The PDK used here is ASAP7 with modified .lib files: the timing, capacitance and power values were changed, while the .lef, .gds and wire RC files are unchanged. All results below are for the modified .lib, and differ from what the original PDK gives.

--- config.mk ---
export PLATFORM = asap7
export DESIGN_NAME = b1_slide_window_gen
export DESIGN_NICKNAME = d
export VERILOG_FILES = /design/src/rtl/b1_pkg.sv /design/src/rtl/b1_tap_shift.sv /design/src/rtl/b1_slide_window_gen.sv
export SDC_FILE = /design/constraint.sdc
export NUM_CORES = 1
export LEC_CHECK = 0
export BC_NLDM_LIB_FILES = /design/modified/asap7sc7p5t_AO_RVT_FF_nldm_211120.lib /design/modified/asap7sc7p5t_INVBUF_RVT_FF_nldm_220122.lib /design/modified/asap7sc7p5t_OA_RVT_FF_nldm_211120.lib /design/modified/asap7sc7p5t_SIMPLE_RVT_FF_nldm_211120.lib /design/modified/asap7sc7p5t_SEQ_RVT_FF_nldm_220123.lib
export BUFFER_PORTS_ARGS = -buffer_cell BUFx2_ASAP7_75t_R
export CORE_ASPECT_RATIO = 0.9
export CORE_MARGIN = 1.5
export CORE_UTILIZATION = 55
export CORNER = BC
export CTS_CLUSTER_SIZE = 28
export DETAILED_ROUTE_END_ITERATION = 8
export MAX_ROUTING_LAYER = M5
export PLACE_DENSITY = 0.83
export SETUP_SLACK_MARGIN = 2.0
export SLEW_MARGIN = 20
export SYNTH_ARGS = -nofsm -noshare
export SYNTH_HDL_FRONTEND = slang
export SYNTH_HIERARCHICAL = 1
export SYNTH_MINIMUM_KEEP_SIZE = 0
export SYNTH_SLANG_ARGS = --single-unit
--- constraint.sdc ---
# times in ps, capacitances in fF
create_clock -name clk -period 620 [get_ports clk]
set_input_delay 31 -clock clk [delete_from_list [all_inputs] [get_ports clk]]
set_output_delay 31 -clock clk [all_outputs]
set_load 0.5 [all_outputs]
--- src/rtl/b1_pkg.sv ---
// ----------------------------------------------------------------------------
// b1_pkg
// Shared definitions for the B1 sliding-window front end.
//   DW      : ECG sample width in bits
//   KERNEL  : window width. Fixed at 4, one output lane per tap.
//   SCNT_W  : width of the per-frame sample counter
//   WCNT_W  : width of the per-frame window counter and of win_idx
//   state_t : FSM encoding, also driven out on the debug state port
//   n_win() : number of windows in a frame of frame_len samples at a stride
// ----------------------------------------------------------------------------
package b1_pkg;

    localparam int DW     = 7;
    localparam int KERNEL = 4;
    localparam int SCNT_W = 11;
    localparam int WCNT_W = 10;

    typedef enum logic [1:0] {
        IDLE  = 2'd0,
        FILL  = 2'd1,
        SLIDE = 2'd2,
        DRAIN = 2'd3
    } state_t;

    // Count of complete windows: the first window needs KERNEL samples and
    // each later window needs STRIDE more. Trailing samples that cannot
    // complete a window are not counted.
    function automatic int n_win(input int frame_len, input int stride);
        return (frame_len - KERNEL) / stride + 1;
    endfunction

endpackage

--- src/rtl/b1_tap_shift.sv ---
// ----------------------------------------------------------------------------
// b1_tap_shift
// DEPTH x W shift register. Each enabled cycle moves every tap one place
// toward tap 0 and loads i_din into the top tap.
//
// o_shifted is the combinational value the taps take on at the next enabled
// edge. It already contains i_din, so the parent can capture a complete
// window on the same edge that accepts the window's last sample.
//
// Ports
//   clk        in   clock
//   rst_n_2    in   asynchronous active-low reset, clears all taps
//   i_en       in   shift enable (one accepted sample)
//   i_din      in   W   incoming sample
//   o_shifted  out  DEPTH x W  taps after this cycle's shift, oldest in [0]
// ----------------------------------------------------------------------------
module b1_tap_shift
    import b1_pkg::*;
#(
    parameter int W     = DW,
    parameter int DEPTH = KERNEL
) (
    input  logic                      clk,
    input  logic                      rst_n_2,
    input  logic                      i_en,
    input  logic [W-1:0]              i_din,
    output logic [DEPTH-1:0][W-1:0]   o_shifted
);

    logic [DEPTH-1:0][W-1:0] r_taps;
    logic [DEPTH-1:0][W-1:0] w_shifted;

    always_comb begin
        w_shifted = r_taps;
        for (int i = 0; i < DEPTH - 1; i++) begin
            w_shifted[i] = r_taps[i+1];
        end
        w_shifted[DEPTH-1] = i_din;
    end

    always_ff @(posedge clk or negedge rst_n_2) begin
        if (!rst_n_2) begin
            r_taps <= '0;
        end else if (i_en) begin
            r_taps <= w_shifted;
        end
    end

    assign o_shifted = w_shifted;

endmodule

--- src/rtl/b1_slide_window_gen.sv ---
// ----------------------------------------------------------------------------
// b1_slide_window_gen
// Turns one fixed-length frame of ECG samples into KERNEL-wide windows. Each
// window starts STRIDE samples after the previous one. A window is presented
// on four registered lanes, oldest sample on lane 0, for the B1
// capture/convolution stage.
//
// Ports
//   clk             in   clock
//   rst_n_2         in   asynchronous active-low reset
//   start           in   one-cycle pulse. Starts a frame from IDLE and is
//                        ignored at all other times.
//   din             in   DW   input sample
//   din_valid       in   din qualifies
//   din_ready       out  sample accepted this cycle if din_valid
//   slide_data_0..3 out  DW   window taps, oldest on lane 0
//   slide_valid     out  window on the lanes is valid
//   slide_ready     in   downstream accepts the window
//   win_idx         out  10   index of the presented window
//   busy            out  high whenever the FSM is not IDLE
//   frame_done      out  one-cycle pulse after the frame's last window is gone
//   o_dbg_state     out  current FSM state
//
// Handshakes (both sides): a transfer happens on a rising clock edge where
// valid && ready. A valid producer holds its data stable until that edge.
// din_ready is high only in FILL/SLIDE when the output register is empty or is
// being emptied this cycle. That gives full throughput, and a sample that
// completes a window can never overwrite an untaken window.
// ----------------------------------------------------------------------------
module b1_slide_window_gen
    import b1_pkg::*;
#(
    parameter int STRIDE    = 4,
    parameter int FRAME_LEN = 1804
) (
    input  logic              clk,
    input  logic              rst_n_2,
    input  logic              start,
    input  logic [DW-1:0]     din,
    input  logic              din_valid,
    output logic              din_ready,
    output logic [DW-1:0]     slide_data_0,
    output logic [DW-1:0]     slide_data_1,
    output logic [DW-1:0]     slide_data_2,
    output logic [DW-1:0]     slide_data_3,
    output logic              slide_valid,
    input  logic              slide_ready,
    output logic [WCNT_W-1:0] win_idx,
    output logic              busy,
    output logic              frame_done,
    output state_t            o_dbg_state
);

    localparam int N_WIN = n_win(FRAME_LEN, STRIDE);
    // k_cnt only ever holds 0..STRIDE-1, and STRIDE <= KERNEL.
    localparam int KW    = $clog2(KERNEL);

    localparam logic [SCNT_W-1:0] S_KERNEL = SCNT_W'(KERNEL);
    localparam logic [SCNT_W-1:0] S_FRAME  = SCNT_W'(FRAME_LEN);
    localparam logic [SCNT_W-1:0] S_ONE    = SCNT_W'(1);
    localparam logic [WCNT_W-1:0] W_NWIN   = WCNT_W'(N_WIN);
    localparam logic [WCNT_W-1:0] W_ONE    = WCNT_W'(1);
    localparam logic [KW-1:0]     K_LAST   = KW'(STRIDE - 1);
    localparam logic [KW-1:0]     K_ONE    = KW'(1);

    // ---------------- state and datapath registers ----------------
    state_t                    r_state;
    state_t                    w_state_nxt;
    logic [SCNT_W-1:0]         r_s_cnt;
    logic [KW-1:0]             r_k_cnt;
    logic [WCNT_W-1:0]         r_w_cnt;
    logic [KERNEL-1:0][DW-1:0] r_win;
    logic                      r_slide_valid;
    logic [WCNT_W-1:0]         r_win_idx;
    logic                      r_frame_done;

    // ---------------- combinational control ----------------
    logic                      w_out_free;
    logic                      w_din_ready;
    logic                      w_accept;
    logic [SCNT_W-1:0]         w_s_cnt_inc;
    logic                      w_last_sample;
    logic                      w_fill_done;
    logic                      w_stride_hit;
    logic                      w_emit;
    logic                      w_xfer;
    logic                      w_done_set;
    logic                      w_frame_start;
    logic [KERNEL-1:0][DW-1:0] w_shifted;

    assign w_out_free    = !r_slide_valid || slide_ready;
    assign w_din_ready   = ((r_state == FILL) || (r_state == SLIDE)) && w_out_free;
    assign w_accept      = din_valid && w_din_ready;
    assign w_xfer        = r_slide_valid && slide_ready;
    assign w_frame_start = (r_state == IDLE) && start;

    assign w_s_cnt_inc   = r_s_cnt + S_ONE;
    assign w_last_sample = w_accept && (w_s_cnt_inc == S_FRAME);

    // First window: the accept that brings the sample count to KERNEL.
    assign w_fill_done   = (r_state == FILL) && w_accept && (w_s_cnt_inc == S_KERNEL);
    // Later windows: every STRIDE-th accept in SLIDE. Once N_WIN windows have
    // been emitted, further stride hits are tail samples and are dropped.
    assign w_stride_hit  = (r_state == SLIDE) && w_accept && (r_k_cnt == K_LAST);
    assign w_emit        = w_fill_done || (w_stride_hit && (r_w_cnt < W_NWIN));

    b1_tap_shift #(
        .W     (DW),
        .DEPTH (KERNEL)
    ) u_tap_shift (
        .clk       (clk),
        .rst_n_2   (rst_n_2),
        .i_en      (w_accept),
        .i_din     (din),
        .o_shifted (w_shifted)
    );

    // ---------------- FSM ----------------
    always_ff @(posedge clk or negedge rst_n_2) begin
        if (!rst_n_2) begin
            r_state <= IDLE;
        end else begin
            r_state <= w_state_nxt;
        end
    end

    always_comb begin
        w_state_nxt = r_state;
        w_done_set  = 1'b0;
        case (r_state)
            IDLE: begin
                if (start) begin
                    w_state_nxt = FILL;
                end
            end
            FILL: begin
                // A frame no longer than KERNEL goes straight to DRAIN.
                if (w_last_sample) begin
                    w_state_nxt = DRAIN;
                end else if (w_fill_done) begin
                    w_state_nxt = SLIDE;
                end
            end
            SLIDE: begin
                if (w_last_sample) begin
                    w_state_nxt = DRAIN;
                end
            end
            DRAIN: begin
                // Finish once the last window has left or is leaving now.
                if (w_out_free) begin
                    w_done_set  = 1'b1;
                    w_state_nxt = IDLE;
                end
            end
            default: begin
                w_state_nxt = IDLE;
            end
        endcase
    end

    // ---------------- counters ----------------
    always_ff @(posedge clk or negedge rst_n_2) begin
        if (!rst_n_2) begin
            r_s_cnt <= '0;
            r_k_cnt <= '0;
            r_w_cnt <= '0;
        end else if (w_frame_start) begin
            r_s_cnt <= '0;
            r_k_cnt <= '0;
            r_w_cnt <= '0;
        end else if (w_accept) begin
            r_s_cnt <= w_s_cnt_inc;
            if (r_state == SLIDE) begin
                r_k_cnt <= w_stride_hit ? '0 : (r_k_cnt + K_ONE);
            end
            if (w_emit) begin
                r_w_cnt <= r_w_cnt + W_ONE;
            end
        end
    end

    // ---------------- output register ----------------
    // The window is captured from the post-shift taps, so it appears one cycle
    // after the accept of its last sample. A new load and the transfer of the
    // previous window can share a cycle, and the load wins.
    always_ff @(posedge clk or negedge rst_n_2) begin
        if (!rst_n_2) begin
            r_win         <= '0;
            r_slide_valid <= 1'b0;
            r_win_idx     <= '0;
        end else if (w_emit) begin
            r_win         <= w_shifted;
            r_slide_valid <= 1'b1;
            r_win_idx     <= r_w_cnt;
        end else if (w_xfer) begin
            r_slide_valid <= 1'b0;
        end
    end

    always_ff @(posedge clk or negedge rst_n_2) begin
        if (!rst_n_2) begin
            r_frame_done <= 1'b0;
        end else begin
            r_frame_done <= w_done_set;
        end
    end

    assign din_ready    = w_din_ready;
    assign slide_data_0 = r_win[0];
    assign slide_data_1 = r_win[1];
    assign slide_data_2 = r_win[2];
    assign slide_data_3 = r_win[3];
    assign slide_valid  = r_slide_valid;
    assign win_idx      = r_win_idx;
    assign busy         = (r_state != IDLE);
    assign frame_done   = r_frame_done;
    assign o_dbg_state  = r_state;

endmodule

--- asap7_excerpts/config.mk ---
# Some lines of asap7/config.mk
# A value set with ?= is a default, which the design's own settings replace.
export DONT_USE_CELLS          = *x1p*_ASAP7* *xp*_ASAP7*
export DONT_USE_CELLS          += SDF* ICG*
export MIN_ROUTING_LAYER       ?= M2
export MIN_CLK_ROUTING_LAYER   ?= M4
export MAX_ROUTING_LAYER       ?= M7
--- asap7_excerpts/tech.lef ---
# Some lines of asap7/lef/asap7_tech_1x_201209.lef
LAYER M2
  TYPE ROUTING ;
  DIRECTION HORIZONTAL ;
  WIDTH 0.018 ;
  PITCH 0.045 0.036 ;
END M2
LAYER M3
  TYPE ROUTING ;
  DIRECTION VERTICAL ;
  PITCH 0.036 ;
  WIDTH 0.018 ;
END M3
LAYER M4
  TYPE ROUTING ;
  DIRECTION HORIZONTAL ;
  PITCH 0.048 ;
  WIDTH 0.024 ;
END M4
LAYER M5
  TYPE ROUTING ;
  DIRECTION VERTICAL ;
  PITCH 0.048 ;
  WIDTH 0.024 ;
END M5
LAYER M6
  TYPE ROUTING ;
  DIRECTION HORIZONTAL ;
  PITCH 0.064 ;
  WIDTH 0.032 ;
END M6
LAYER M7
  TYPE ROUTING ;
  DIRECTION VERTICAL ;
  PITCH 0.064 ;
  WIDTH 0.032 ;
  TYPE ROUTING ;
  DIRECTION VERTICAL ;
END M7
# Some lines of asap7/lef/asap7sc7p5t_28_R_1x_220121a.lef
SITE asap7sc7p5t
  CLASS CORE ;
  SIZE 0.054 BY 0.270 ;
END asap7sc7p5t
--- asap7_excerpts/setRC.tcl ---
# Some lines of asap7/setRC.tcl
# kohm/um and fF/um, for estimates until the routed wires are extracted.
set_layer_rc -layer M2 -resistance 4.62311E-02 -capacitance 1.84542E-01
set_layer_rc -layer M3 -resistance 3.63251E-02 -capacitance 1.53955E-01
set_layer_rc -layer M4 -resistance 2.03083E-02 -capacitance 1.89434E-01
set_layer_rc -layer M5 -resistance 1.93005E-02 -capacitance 1.71593E-01
set_layer_rc -layer M6 -resistance 1.18619E-02 -capacitance 1.76146E-01
set_layer_rc -layer M7 -resistance 1.25311E-02 -capacitance 1.47030E-01
set_wire_rc -signal -resistance 3.23151E-02 -capacitance 1.73323E-01
set_wire_rc -clock -resistance 5.13971E-02 -capacitance 1.44549E-01
--- asap7_excerpts/modified/cells.lib ---
/* Modified .lib (not the original ASAP7 values) */
/* An excerpt, not the whole library; the values are the modified ones that the flow read. It holds,
   for a selection of cell families, the type with the most instances after synthesis. It also
   covers part of the worst setup path after layout. Delay tables are given for some arcs of that
   path, cut to the rows and columns near its slews and loads. Where several tables fit an arc's
   edges, the slowest sets its delay; tables that set no delay on this path are left out. Further
   tables are examples, with their first few index points only. All files have the units and
   conditions of the first. Everything else is left out. */
/* /design/modified/asap7sc7p5t_AO_RVT_FF_nldm_211120.lib (modified) */
library (asap7sc7p5t_AO_RVT_FF_nldm_211120) {
  delay_model : table_lookup;
  capacitive_load_unit (1,ff);
  leakage_power_unit : "1pW";
  time_unit : "1ps";
  voltage_unit : "1V";
  input_threshold_pct_fall : 50;
  input_threshold_pct_rise : 50;
  nom_voltage : 0.77;
  output_threshold_pct_fall : 50;
  output_threshold_pct_rise : 50;
  slew_lower_threshold_pct_fall : 10;
  slew_lower_threshold_pct_rise : 10;
  slew_upper_threshold_pct_fall : 90;
  slew_upper_threshold_pct_rise : 90;
  lu_table_template (delay_template_7x7_x1) {
    variable_1 : input_net_transition;
    variable_2 : total_output_net_capacitance;
  }
  power_lut_template (power_template_7x7_x1) {
    variable_1 : input_transition_time;
    variable_2 : total_output_net_capacitance;
  }
  cell (AO21x1_ASAP7_75t_R) {
    area : 0.08748;
    leakage_power () {
      value : 173.872;
    }
    pin (Y) {
      direction : output;
      function : "(A1 * A2) + (B)";
      timing () {
        related_pin : "A1";
        timing_sense : positive_unate;
        timing_type : combinational;
        cell_rise (delay_template_7x7_x1) {
          index_1 ("5, 10, 20");
          index_2 ("0.72, 1.44, 2.88");
          values ( \
            "15.751, 18.6568, 23.8614", \
            "16.8726, 19.783, 24.9807", \
            "18.7295, 21.6932, 26.9462" \
          );
        }
      }
      internal_power () {
        related_pin : "B";
        when : "(!A1 * !A2)";
        rise_power (power_template_7x7_x1) {
          index_1 ("5, 10");
          index_2 ("0.72, 1.44, 2.88");
          values ( \
            "0.118335, 0.123902, 0.12873", \
            "0.112653, 0.117234, 0.122231" \
          );
        }
      }
    }
    pin (A1) {
      direction : input;
      capacitance : 0.576607;
      rise_capacitance : 0.576607;
      fall_capacitance : 0.568785;
    }
    pin (A2) {
      direction : input;
      capacitance : 0.589781;
      rise_capacitance : 0.589781;
      fall_capacitance : 0.589621;
    }
    pin (B) {
      direction : input;
      capacitance : 0.590051;
      rise_capacitance : 0.582941;
      fall_capacitance : 0.590051;
    }
  }
}
/* /design/modified/asap7sc7p5t_INVBUF_RVT_FF_nldm_220122.lib (modified) */
library (asap7sc7p5t_INVBUF_RVT_FF_nldm_211120) {
  lu_table_template (delay_template_7x7_x1) {
    variable_1 : input_net_transition;
    variable_2 : total_output_net_capacitance;
  }
  power_lut_template (power_template_7x7_x1) {
    variable_1 : input_transition_time;
    variable_2 : total_output_net_capacitance;
  }
  cell (BUFx2_ASAP7_75t_R) {
    area : 0.0729;
    leakage_power () {
      value : 171.348;
    }
    pin (Y) {
      direction : output;
      function : "A";
    }
    pin (A) {
      direction : input;
      capacitance : 0.530879;
      rise_capacitance : 0.530879;
      fall_capacitance : 0.53057;
    }
  }
  cell (BUFx3_ASAP7_75t_R) {
    area : 0.08748;
    pin (Y) {
      direction : output;
      function : "A";
      timing () {
        related_pin : "A";
        timing_sense : positive_unate;
        timing_type : combinational;
        cell_fall (delay_template_7x7_x1) {
          index_1 ("40, 80, 160");
          index_2 ("11.52, 23.04");
          values ( \
            "34.0293, 44.0675", \
            "41.5989, 51.7144", \
            "52.1891, 62.366" \
          );
        }
      }
    }
    pin (A) {
      direction : input;
      capacitance : 0.638032;
      rise_capacitance : 0.637897;
      fall_capacitance : 0.638032;
    }
  }
  cell (INVx1_ASAP7_75t_R) {
    area : 0.04374;
    leakage_power () {
      value : 45.9888;
    }
    pin (Y) {
      direction : output;
      function : "!A";
      internal_power () {
        related_pin : "A";
        rise_power (power_template_7x7_x1) {
          index_1 ("5, 10, 20");
          index_2 ("0.72, 1.44");
          values ( \
            "0.088985, 0.0916463", \
            "0.0856773, 0.087279", \
            "0.0868327, 0.0874585" \
          );
        }
      }
    }
    pin (A) {
      direction : input;
      capacitance : 0.622182;
      rise_capacitance : 0.622147;
      fall_capacitance : 0.622182;
    }
  }
  cell (INVx2_ASAP7_75t_R) {
    area : 0.05832;
    pin (Y) {
      direction : output;
      function : "!A";
      timing () {
        related_pin : "A";
        timing_sense : negative_unate;
        timing_type : combinational;
        cell_fall (delay_template_7x7_x1) {
          index_1 ("80, 160");
          index_2 ("23.04, 46.08, 92.16");
          values ( \
            "63.9293, 97.0962, 161.668", \
            "83.5396, 126.426, 193.727" \
          );
        }
      }
    }
    pin (A) {
      direction : input;
      capacitance : 1.20161;
      rise_capacitance : 1.20074;
      fall_capacitance : 1.20161;
    }
  }
}
/* /design/modified/asap7sc7p5t_OA_RVT_FF_nldm_211120.lib (modified) */
library (asap7sc7p5t_OA_RVT_FF_nldm_211120) {
  lu_table_template (delay_template_7x7_x1) {
    variable_1 : input_net_transition;
    variable_2 : total_output_net_capacitance;
  }
  cell (OA21x2_ASAP7_75t_R) {
    area : 0.10206;
    leakage_power () {
      value : 234.418;
    }
    pin (Y) {
      direction : output;
      function : "(A1 * B) + (A2 * B)";
      timing () {
        related_pin : "B";
        timing_sense : positive_unate;
        timing_type : combinational;
        when : "(A1 * !A2)";
        cell_rise (delay_template_7x7_x1) {
          index_1 ("10, 20, 40");
          index_2 ("1.44, 2.88");
          values ( \
            "21.5948, 24.8069", \
            "23.8538, 27.0614", \
            "27.3584, 30.6496" \
          );
        }
      }
    }
    pin (A1) {
      direction : input;
      capacitance : 0.661642;
      rise_capacitance : 0.652828;
      fall_capacitance : 0.661642;
    }
    pin (A2) {
      direction : input;
      capacitance : 0.693884;
      rise_capacitance : 0.693884;
      fall_capacitance : 0.69381;
    }
    pin (B) {
      direction : input;
      capacitance : 0.680863;
      rise_capacitance : 0.680863;
      fall_capacitance : 0.6733;
    }
  }
}
/* /design/modified/asap7sc7p5t_SIMPLE_RVT_FF_nldm_211120.lib (modified) */
library (asap7sc7p5t_SIMPLE_RVT_FF_nldm_250407) {
  lu_table_template (delay_template_7x7) {
    variable_1 : input_net_transition;
    variable_2 : total_output_net_capacitance;
  }
  cell (AND2x2_ASAP7_75t_R) {
    area : 0.08748;
    cell_leakage_power : 94.1312;
    leakage_power () {
      value : 94.1312;
    }
    pin (Y) {
      direction : output;
      function : "(A * B)";
      timing () {
        related_pin : "A";
        timing_sense : positive_unate;
        timing_type : combinational;
        cell_rise (delay_template_7x7) {
          index_1 ("5, 10");
          index_2 ("1.44, 2.88, 5.76");
          values ( \
            "16.2724, 19.0587, 23.8651", \
            "17.3585, 20.1422, 24.9423" \
          );
        }
      }
    }
    pin (A) {
      direction : input;
      capacitance : 0.492008;
      rise_capacitance : 0.492008;
      fall_capacitance : 0.482185;
    }
    pin (B) {
      direction : input;
      capacitance : 0.502;
      rise_capacitance : 0.501241;
      fall_capacitance : 0.502;
    }
  }
  cell (NAND2x1_ASAP7_75t_R) {
    area : 0.08748;
    cell_leakage_power : 75.2135;
    leakage_power () {
      value : 75.2135;
    }
    pin (Y) {
      direction : output;
      function : "(!A) + (!B)";
      timing () {
        related_pin : "A";
        timing_sense : negative_unate;
        timing_type : combinational;
        cell_rise (delay_template_7x7) {
          index_1 ("20, 40");
          index_2 ("2.88, 5.76, 11.52, 23.04");
          values ( \
            "29.8348, 42.0585, 66.2993, 114.55", \
            "39.5587, 53.2491, 77.4902, 125.75" \
          );
        }
      }
    }
    pin (A) {
      direction : input;
      capacitance : 0.971082;
      rise_capacitance : 0.971082;
      fall_capacitance : 0.940779;
    }
    pin (B) {
      direction : input;
      capacitance : 0.972495;
      rise_capacitance : 0.971046;
      fall_capacitance : 0.972495;
    }
  }
  cell (NOR2x1_ASAP7_75t_R) {
    area : 0.08748;
    cell_leakage_power : 67.4332;
    leakage_power () {
      value : 67.4332;
    }
    pin (Y) {
      direction : output;
      function : "(!A * !B)";
      timing () {
        related_pin : "A";
        timing_sense : negative_unate;
        timing_type : combinational;
        cell_rise (delay_template_7x7) {
          index_1 ("5, 10, 20");
          index_2 ("0.72, 1.44");
          values ( \
            "8.44325, 10.794", \
            "9.95984, 12.3856", \
            "11.9137, 14.8059" \
          );
        }
      }
    }
    pin (A) {
      direction : input;
      capacitance : 0.904235;
      rise_capacitance : 0.873783;
      fall_capacitance : 0.904235;
    }
    pin (B) {
      direction : input;
      capacitance : 0.916478;
      rise_capacitance : 0.916478;
      fall_capacitance : 0.914851;
    }
  }
  cell (OR3x1_ASAP7_75t_R) {
    area : 0.08748;
    cell_leakage_power : 81.5435;
    leakage_power () {
      value : 81.5435;
    }
    pin (Y) {
      direction : output;
      function : "(A) + (B) + (C)";
      timing () {
        related_pin : "A";
        timing_sense : positive_unate;
        timing_type : combinational;
        cell_rise (delay_template_7x7) {
          index_1 ("5, 10, 20");
          index_2 ("0.72, 1.44");
          values ( \
            "14.3792, 17.3752", \
            "16.4048, 19.4046", \
            "19.1716, 22.2146" \
          );
        }
      }
    }
    pin (A) {
      direction : input;
      capacitance : 0.758286;
      rise_capacitance : 0.758286;
      fall_capacitance : 0.756862;
    }
    pin (B) {
      direction : input;
      capacitance : 0.711297;
      rise_capacitance : 0.697694;
      fall_capacitance : 0.711297;
    }
    pin (C) {
      direction : input;
      capacitance : 0.749671;
      rise_capacitance : 0.734469;
      fall_capacitance : 0.749671;
    }
  }
  cell (TIEHIx1_ASAP7_75t_R) {
    area : 0.04374;
    cell_leakage_power : 1.13295;
    leakage_power () {
      value : 1.13295;
    }
    pin (H) {
      direction : output;
      function : "1";
    }
  }
  cell (XNOR2x2_ASAP7_75t_R) {
    area : 0.16038;
    cell_leakage_power : 174.432;
    leakage_power () {
      value : 174.432;
    }
    pin (Y) {
      direction : output;
      function : "(A * B) + (!A * !B)";
    }
    pin (A) {
      direction : input;
      capacitance : 0.85497;
      rise_capacitance : 0.849906;
      fall_capacitance : 0.85497;
    }
    pin (B) {
      direction : input;
      capacitance : 0.801329;
      rise_capacitance : 0.801329;
      fall_capacitance : 0.725391;
    }
  }
  cell (XOR2x2_ASAP7_75t_R) {
    area : 0.16038;
    pin (Y) {
      direction : output;
      function : "(A * !B) + (!A * B)";
      timing () {
        related_pin : "A";
        timing_sense : non_unate;
        timing_type : combinational;
        cell_fall (delay_template_7x7) {
          index_1 ("20, 40, 80");
          index_2 ("2.88, 5.76, 11.52");
          values ( \
            "43.7346, 50.8449, 63.2169", \
            "52.9229, 60.1495, 72.5663", \
            "65.9215, 73.3648, 86.0498" \
          );
        }
      }
    }
    pin (A) {
      direction : input;
      capacitance : 0.786703;
      rise_capacitance : 0.725788;
      fall_capacitance : 0.786703;
    }
    pin (B) {
      direction : input;
      capacitance : 0.854575;
      rise_capacitance : 0.854575;
      fall_capacitance : 0.849408;
    }
  }
}
/* /design/modified/asap7sc7p5t_SEQ_RVT_FF_nldm_220123.lib (modified) */
library (asap7sc7p5t_SEQ_RVT_FF_nldm_220123) {
  lu_table_template (delay_template_7x7) {
    variable_1 : input_net_transition;
    variable_2 : total_output_net_capacitance;
  }
  power_lut_template (passive_power_template_7x1) {
    variable_1 : input_transition_time;
  }
  cell (DFFASRHQNx1_ASAP7_75t_R) {
    area : 0.37908;
    leakage_power () {
      value : 293.633;
    }
    pin (QN) {
      direction : output;
      function : "IQN";
      timing () {
        related_pin : "CLK";
        timing_sense : non_unate;
        timing_type : rising_edge;
        cell_rise (delay_template_7x7) {
          index_1 ("20, 40");
          index_2 ("5.76, 11.52");
          values ( \
            "79.4905, 101.262", \
            "84.675, 106.438" \
          );
        }
      }
    }
    pin (CLK) {
      direction : input;
      capacitance : 0.457868;
      rise_capacitance : 0.457868;
      fall_capacitance : 0.457692;
      internal_power () {
        when : "(!D * !RESETN * !SETN * !QN)";
        rise_power (passive_power_template_7x1) {
          index_1 ("5, 10, 20");
          values ( \
            "0.317775, 0.313177, 0.308723" \
          );
        }
      }
    }
    pin (D) {
      direction : input;
      capacitance : 0.56732;
      rise_capacitance : 0.56732;
      fall_capacitance : 0.564665;
    }
    pin (RESETN) {
      direction : input;
      capacitance : 0.730647;
      rise_capacitance : 0.730647;
      fall_capacitance : 0.728276;
    }
    pin (SETN) {
      direction : input;
      capacitance : 1.05966;
      rise_capacitance : 1.05752;
      fall_capacitance : 1.05966;
    }
    ff (IQN,IQNN) {
      clear : "!SETN";
      clocked_on : "CLK";
      next_state : "!D";
      preset : "!RESETN";
    }
  }
}
Results with the modified .lib:
# ---- Cells and area after synthesis, for the excerpt's cell types
# lib_cell count total_area_um2
set synth_cells_by_type {}
lappend synth_cells_by_type {DFFASRHQNx1 86 32.601}
lappend synth_cells_by_type {INVx1 75 3.280}
lappend synth_cells_by_type {AO21x1 41 3.587}
lappend synth_cells_by_type {AND2x2 35 3.062}
lappend synth_cells_by_type {OA21x2 32 3.266}
lappend synth_cells_by_type {NAND2x1 23 2.012}
lappend synth_cells_by_type {BUFx2 16 1.166}
lappend synth_cells_by_type {NOR2x1 13 1.137}
lappend synth_cells_by_type {OR3x1 9 0.787}
lappend synth_cells_by_type {BUFx3 3 0.262}
lappend synth_cells_by_type {XNOR2x2 2 0.321}
lappend synth_cells_by_type {XOR2x2 2 0.321}
lappend synth_cells_by_type {TIEHIx1 2 0.087}
lappend synth_cells_by_type {{other types (23)} 80 9.550}
lappend synth_cells_by_type {{all cells} 419 61.440}

# ---- Cell delays on the worst setup path of the routed design
# With extracted wires. A load is pins plus wire; the timer also models wire resistance, so a delay can differ from the table's value at that load.
dict set report layout_path_start {
  path_type {register to register}
  launch_clock_arrival_ps 52.1
}
# lib_cell arc edge_in_out input_wire_delay_ps input_transition_ps load_fF cell_delay_ps
set layout_arcs {}
lappend layout_arcs {DFFASRHQNx1 {CLK to QN} {rise to rise} 0.0 21.2 8.03 88.1}
lappend layout_arcs {XOR2x2 {A to Y} {rise to fall} 0.6 77.3 2.96 65.2}
lappend layout_arcs {NAND2x1 {A to Y} {fall to rise} 0.2 23.6 10.70 64.3}
lappend layout_arcs {INVx2 {A to Y} {rise to fall} 0.8 114.4 35.60 88.1}
lappend layout_arcs {BUFx3 {A to Y} {fall to fall} 8.3 144.6 14.90 52.6}
lappend layout_arcs {NAND2x1 {B to Y} {fall to rise} 0.9 35.0 1.00 22.0}
lappend layout_arcs {OA21x2 {B to Y} {rise to rise} 0.1 25.4 0.79 23.3}
dict set report layout_path_end {
  arrival_time_ps 466.6
  required_time_ps 656.0
  path_slack_ps 189.4
}

Results with the modified .lib:
==> results.tsv <==
stage	metric	value	unit
min_path	Hold Path Sink	u_tap_shift/o_shifted[18]$_DFFE_PN0P_	
die	DIE AREA	184	µm²
cts	Root Driver	BUFx4	
min_path	Hold Crit Start	din[4]	
detailed_routing	Final ANT Viol Nets	0	
timing	Fin. Hold Viols	0	
timing	Slew Viols, Final	0	
global_route	GRT Total Usage	0.0923	
synth	average cell area after synthesis	0.147	µm²
timing	Worst Tran Pin Value	153	ps
timing	RSZ-0062 raised after global routing	false	
synth	most used flip-flop cell after synthesis	DFFASRHQNx1	
cts	Clock Pin Slew Worst Setup and Hold Paths	22	ps
timing	relative slew slack	0.521	
critical_path	Crit Path Class	flip-flop to flip-flop	
synth	post-synthesis compound-gate area fraction	0.180	
die	Initial Util	0.568	
pwr	Comb pwr share	0.406	
timing	post-route setup TNS	0	ps
synth	Netlist cell types	36	
synth	post-synth top area share	0.531	
detailed_routing	vias per cell	6.12	
min_path	worst min-delay path category	input pin to flip-flop	
detailed_routing	DRC viols	0	
global_route	gr ovfl total	0	
timing	crit path time final	431	ps
detailed_routing	Avg WL per Cell	1.60	µm
finish	fillers	574	
cts	H-tree depth	3	
critical_path	Max FO, Critical Path	40	
place	gpl congestion	0.543	
synth	Synth area leaders	DFFASRHQNx1, AO21x1, INVx1	
pwr	Pint	0.000473	W
cts	CTS tree	built	
synth	Cells after Synth	419	
synth	Synth Register Bits	86	
critical_path	Critical Path RT	656	ps
cts	post-CTS sizing	0	
critical_path	Reg2Reg Launch Point	o_dbg_state[0]$_DFFE_PN0P_	
synth	Yosys warnings	33	
critical_path	CP Launch Type	flip-flop	
critical_path	FF-to-FF End	u_tap_shift/o_shifted[3]$_DFFE_PN0P_	
finish	register area	32.6	µm²
synth	largest family of logic cells by synthesized area	compound AO/OA/AOI/OAI gates	
detailed_routing	Iteration-0 DRC Markers	102	
run	max_cap viols	0	
synth	top cells by count, synth	DFFASRHQNx1, INVx1, AO21x1, AND2x2, OA21x2	
place	# port buffers	55	
detailed_routing	drt pass-1 iters	3	
finish	share of post-route cells with drive strength above 1	0.347	
pwr	Pwr Density	10600	nW/µm²
cts	worst skew pair latency	53	ps
place	post-DP HPWL	719	µm
pwr	Net Sw Frac	0.374	
pwr	Peak VDD IR	0.00440	V
timing	period utilisation layout	0.694	
global_route	largest net degree at the start of global routing	55	
finish	Finished Layout Cells	634	
synth	area share of xor/xnor cells in the synthesized design	0.0104	
cts	CTS Buf Count	9	
finish	ANT cells	0	
synth	Adder-Cell Fraction of Synth Area	0	
synth	count leader, synth	DFFASRHQNx1	
die	height of the die	13.0	µm
pwr	Static Leak	52.6	nW
die	CORE AREA	108	µm²
finish	area of the multi-input gates	22.8	µm²
synth	Synth Cell Area	61.4	µm²
die	I/O pins	56	
cts	clock buffer depth	2	
outcome	status	finished clean	
finish	area grow syn2layout	16.5	%
timing	final-report setup violation count	0	
critical_path	Worst setup EP type	flip-flop	
cts	Clock Sinks	86	
critical_path	R2R Setup Slk	189	ps
die	die width	14.1	µm
synth	asr flop ratio synth	1.00	
pwr	Clk pwr share	0.142	
critical_path	WP data arrival	467	ps
global_route	vias in the first global route	3658	
die	Row Count	36	
synth	Seq/Total Area, Yosys	0.531	
finish	Nets	569	
timing	fmax	2320	MHz
global_route	first-pass GRT wire length	1700	µm
pwr	P_sw	0.000283	W
detailed_routing	total number of vias	3878	
critical_path	R2R cell count	6	
synth	post-synth top area cell	DFFASRHQNx1	
pwr	power share of the sequential group	0.452	
place	cell count after placement	608	
timing	Clock Skew	3.69	ps
synth	Simple-Gate Fraction of Synth Area	0.180	
min_path	hold path depth	3	
detailed_routing	final WL	1020	µm
layer usage:
layer  wire [µm]  vias to the layer above  GRT usage  part of all wire
M1             -                     1515          -                 -
M2           378                     2102      0.162              0.37
M3           506                      215      0.141              0.50
M4            89                       46     0.0227             0.088
M5            40                        0     0.0213             0.039
M6             0                        0          -                 0
M7             0                        -          -                 0
critical path, stage by stage (launching register included):
cell and delay (ps):
DFFASRHQNx1 88, XOR2x2 65, NAND2x1 64, INVx2 88
BUFx3 53, NAND2x1 22, OA21x2 23
power groups by stage:
stage | Combinational, W | Sequential (W) | Clock [W]
6_report | 0.000307 | 0.000342 | 0.000107
5_1_grt | 0.000329 | 0.000347 | 0.000114
4_1_cts | 0.000311 | 0.000342 | 0.000108
3_5_place_dp | 0.000307 | 0.000348 | 0
3_3_place_gp | 0.000303 | 0.000346 | 0
2_1_floorplan | 0.000258 | 0.000338 | 0
sequential cells by signal, summed over array words and instances, names as in the netlist:
| signal | count |
|---|---|
| slide_data_0 | 7 |
| slide_data_3 | 7 |
| r_s_cnt | 11 |
| o_dbg_state | 2 |
| win_idx | 10 |
| slide_valid | 1 |
| r_k_cnt | 2 |
| u_tap_shift/o_shifted | 21 |
| frame_done | 1 |
| r_w_cnt | 10 |
| slide_data_2 | 7 |
| slide_data_1 | 7 |
layout make-up:
type	instances	share of cell area
flip-flops and latches	86	0.455
clock buffers	10	0.0161
inverters	75	0.0460
tie cells	86	0.0525
multi-input cells	230	0.318
clock inverters	6	0.0114
well taps	72	0.0293
repair buffers	69	0.0711
per-stage QoR:
step | utilization | hold slack [ps] | instance area, µm² | worst slack (ps) | power, W
2_1_floorplan | - | 8.69 | 65.1 | 292 | 0.000596
3_3_place_gp | 0.637 | 44.8 | 68.9 | 210 | 0.000649
3_5_place_dp | 0.637 | 45.1 | 68.9 | 201 | 0.000655
4_1_cts | 0.662 | 2.79 | 71.6 | 194 | 0.000761
5_1_grt | 0.662 | 2.07 | 71.6 | 176 | 0.000791
6_report | 0.662 | 3.89 | 71.6 | 189 | 0.000756
how the worst max path moves through the flow:
stage / slack (ps) / to / startpoint
after floorplan: 292 / r_w_cnt[1]$_DFFE_PN0P_ / r_s_cnt[2]$_DFFE_PN0P_
after global placement: 210 / u_tap_shift/o_shifted[4]$_DFFE_PN0P_ / o_dbg_state[0]$_DFFE_PN0P_
after detailed placement: 201 / u_tap_shift/o_shifted[3]$_DFFE_PN0P_ / o_dbg_state[0]$_DFFE_PN0P_
after CTS: 194 / u_tap_shift/o_shifted[3]$_DFFE_PN0P_ / o_dbg_state[0]$_DFFE_PN0P_
after global routing: 176 / u_tap_shift/o_shifted[3]$_DFFE_PN0P_ / o_dbg_state[0]$_DFFE_PN0P_
final: 189 / u_tap_shift/o_shifted[3]$_DFFE_PN0P_ / o_dbg_state[0]$_DFFE_PN0P_
cells in the final DEF (no fill, tap or decap), types with 8 or more instances in the layout:
| master | n |
|---|---|
| BUFx2 | 65 |
| INVx1 | 74 |
| DFFASRHQNx1 | 86 |
| TIEHIx1 | 86 |
| OA21x2 | 32 |
| OAI21x1 | 11 |
| NOR2x1 | 13 |
| AO21x1 | 41 |
| NAND2x1 | 23 |
| OR3x1 | 9 |
| OR2x2 | 8 |
| BUFx4 | 9 |
| AO21x2 | 10 |
| AND2x2 | 35 |
kinds of logic after synthesis:
kind of cell | after synthesis
AND/OR/NAND/NOR | 118
flip-flops | 86
AO/OA/AOI/OAI | 108
other | 2
buffers and inverters | 101
XOR/XNOR | 4
timing repair:
| item | CTS | global route |
|---|---|---|
| endpoints found under the hold margin | 46 | 0 |
| hold buffers | 10 | 0 |
| setup buffers | 0 | 0 |
(Power assumes the default switching activity.)
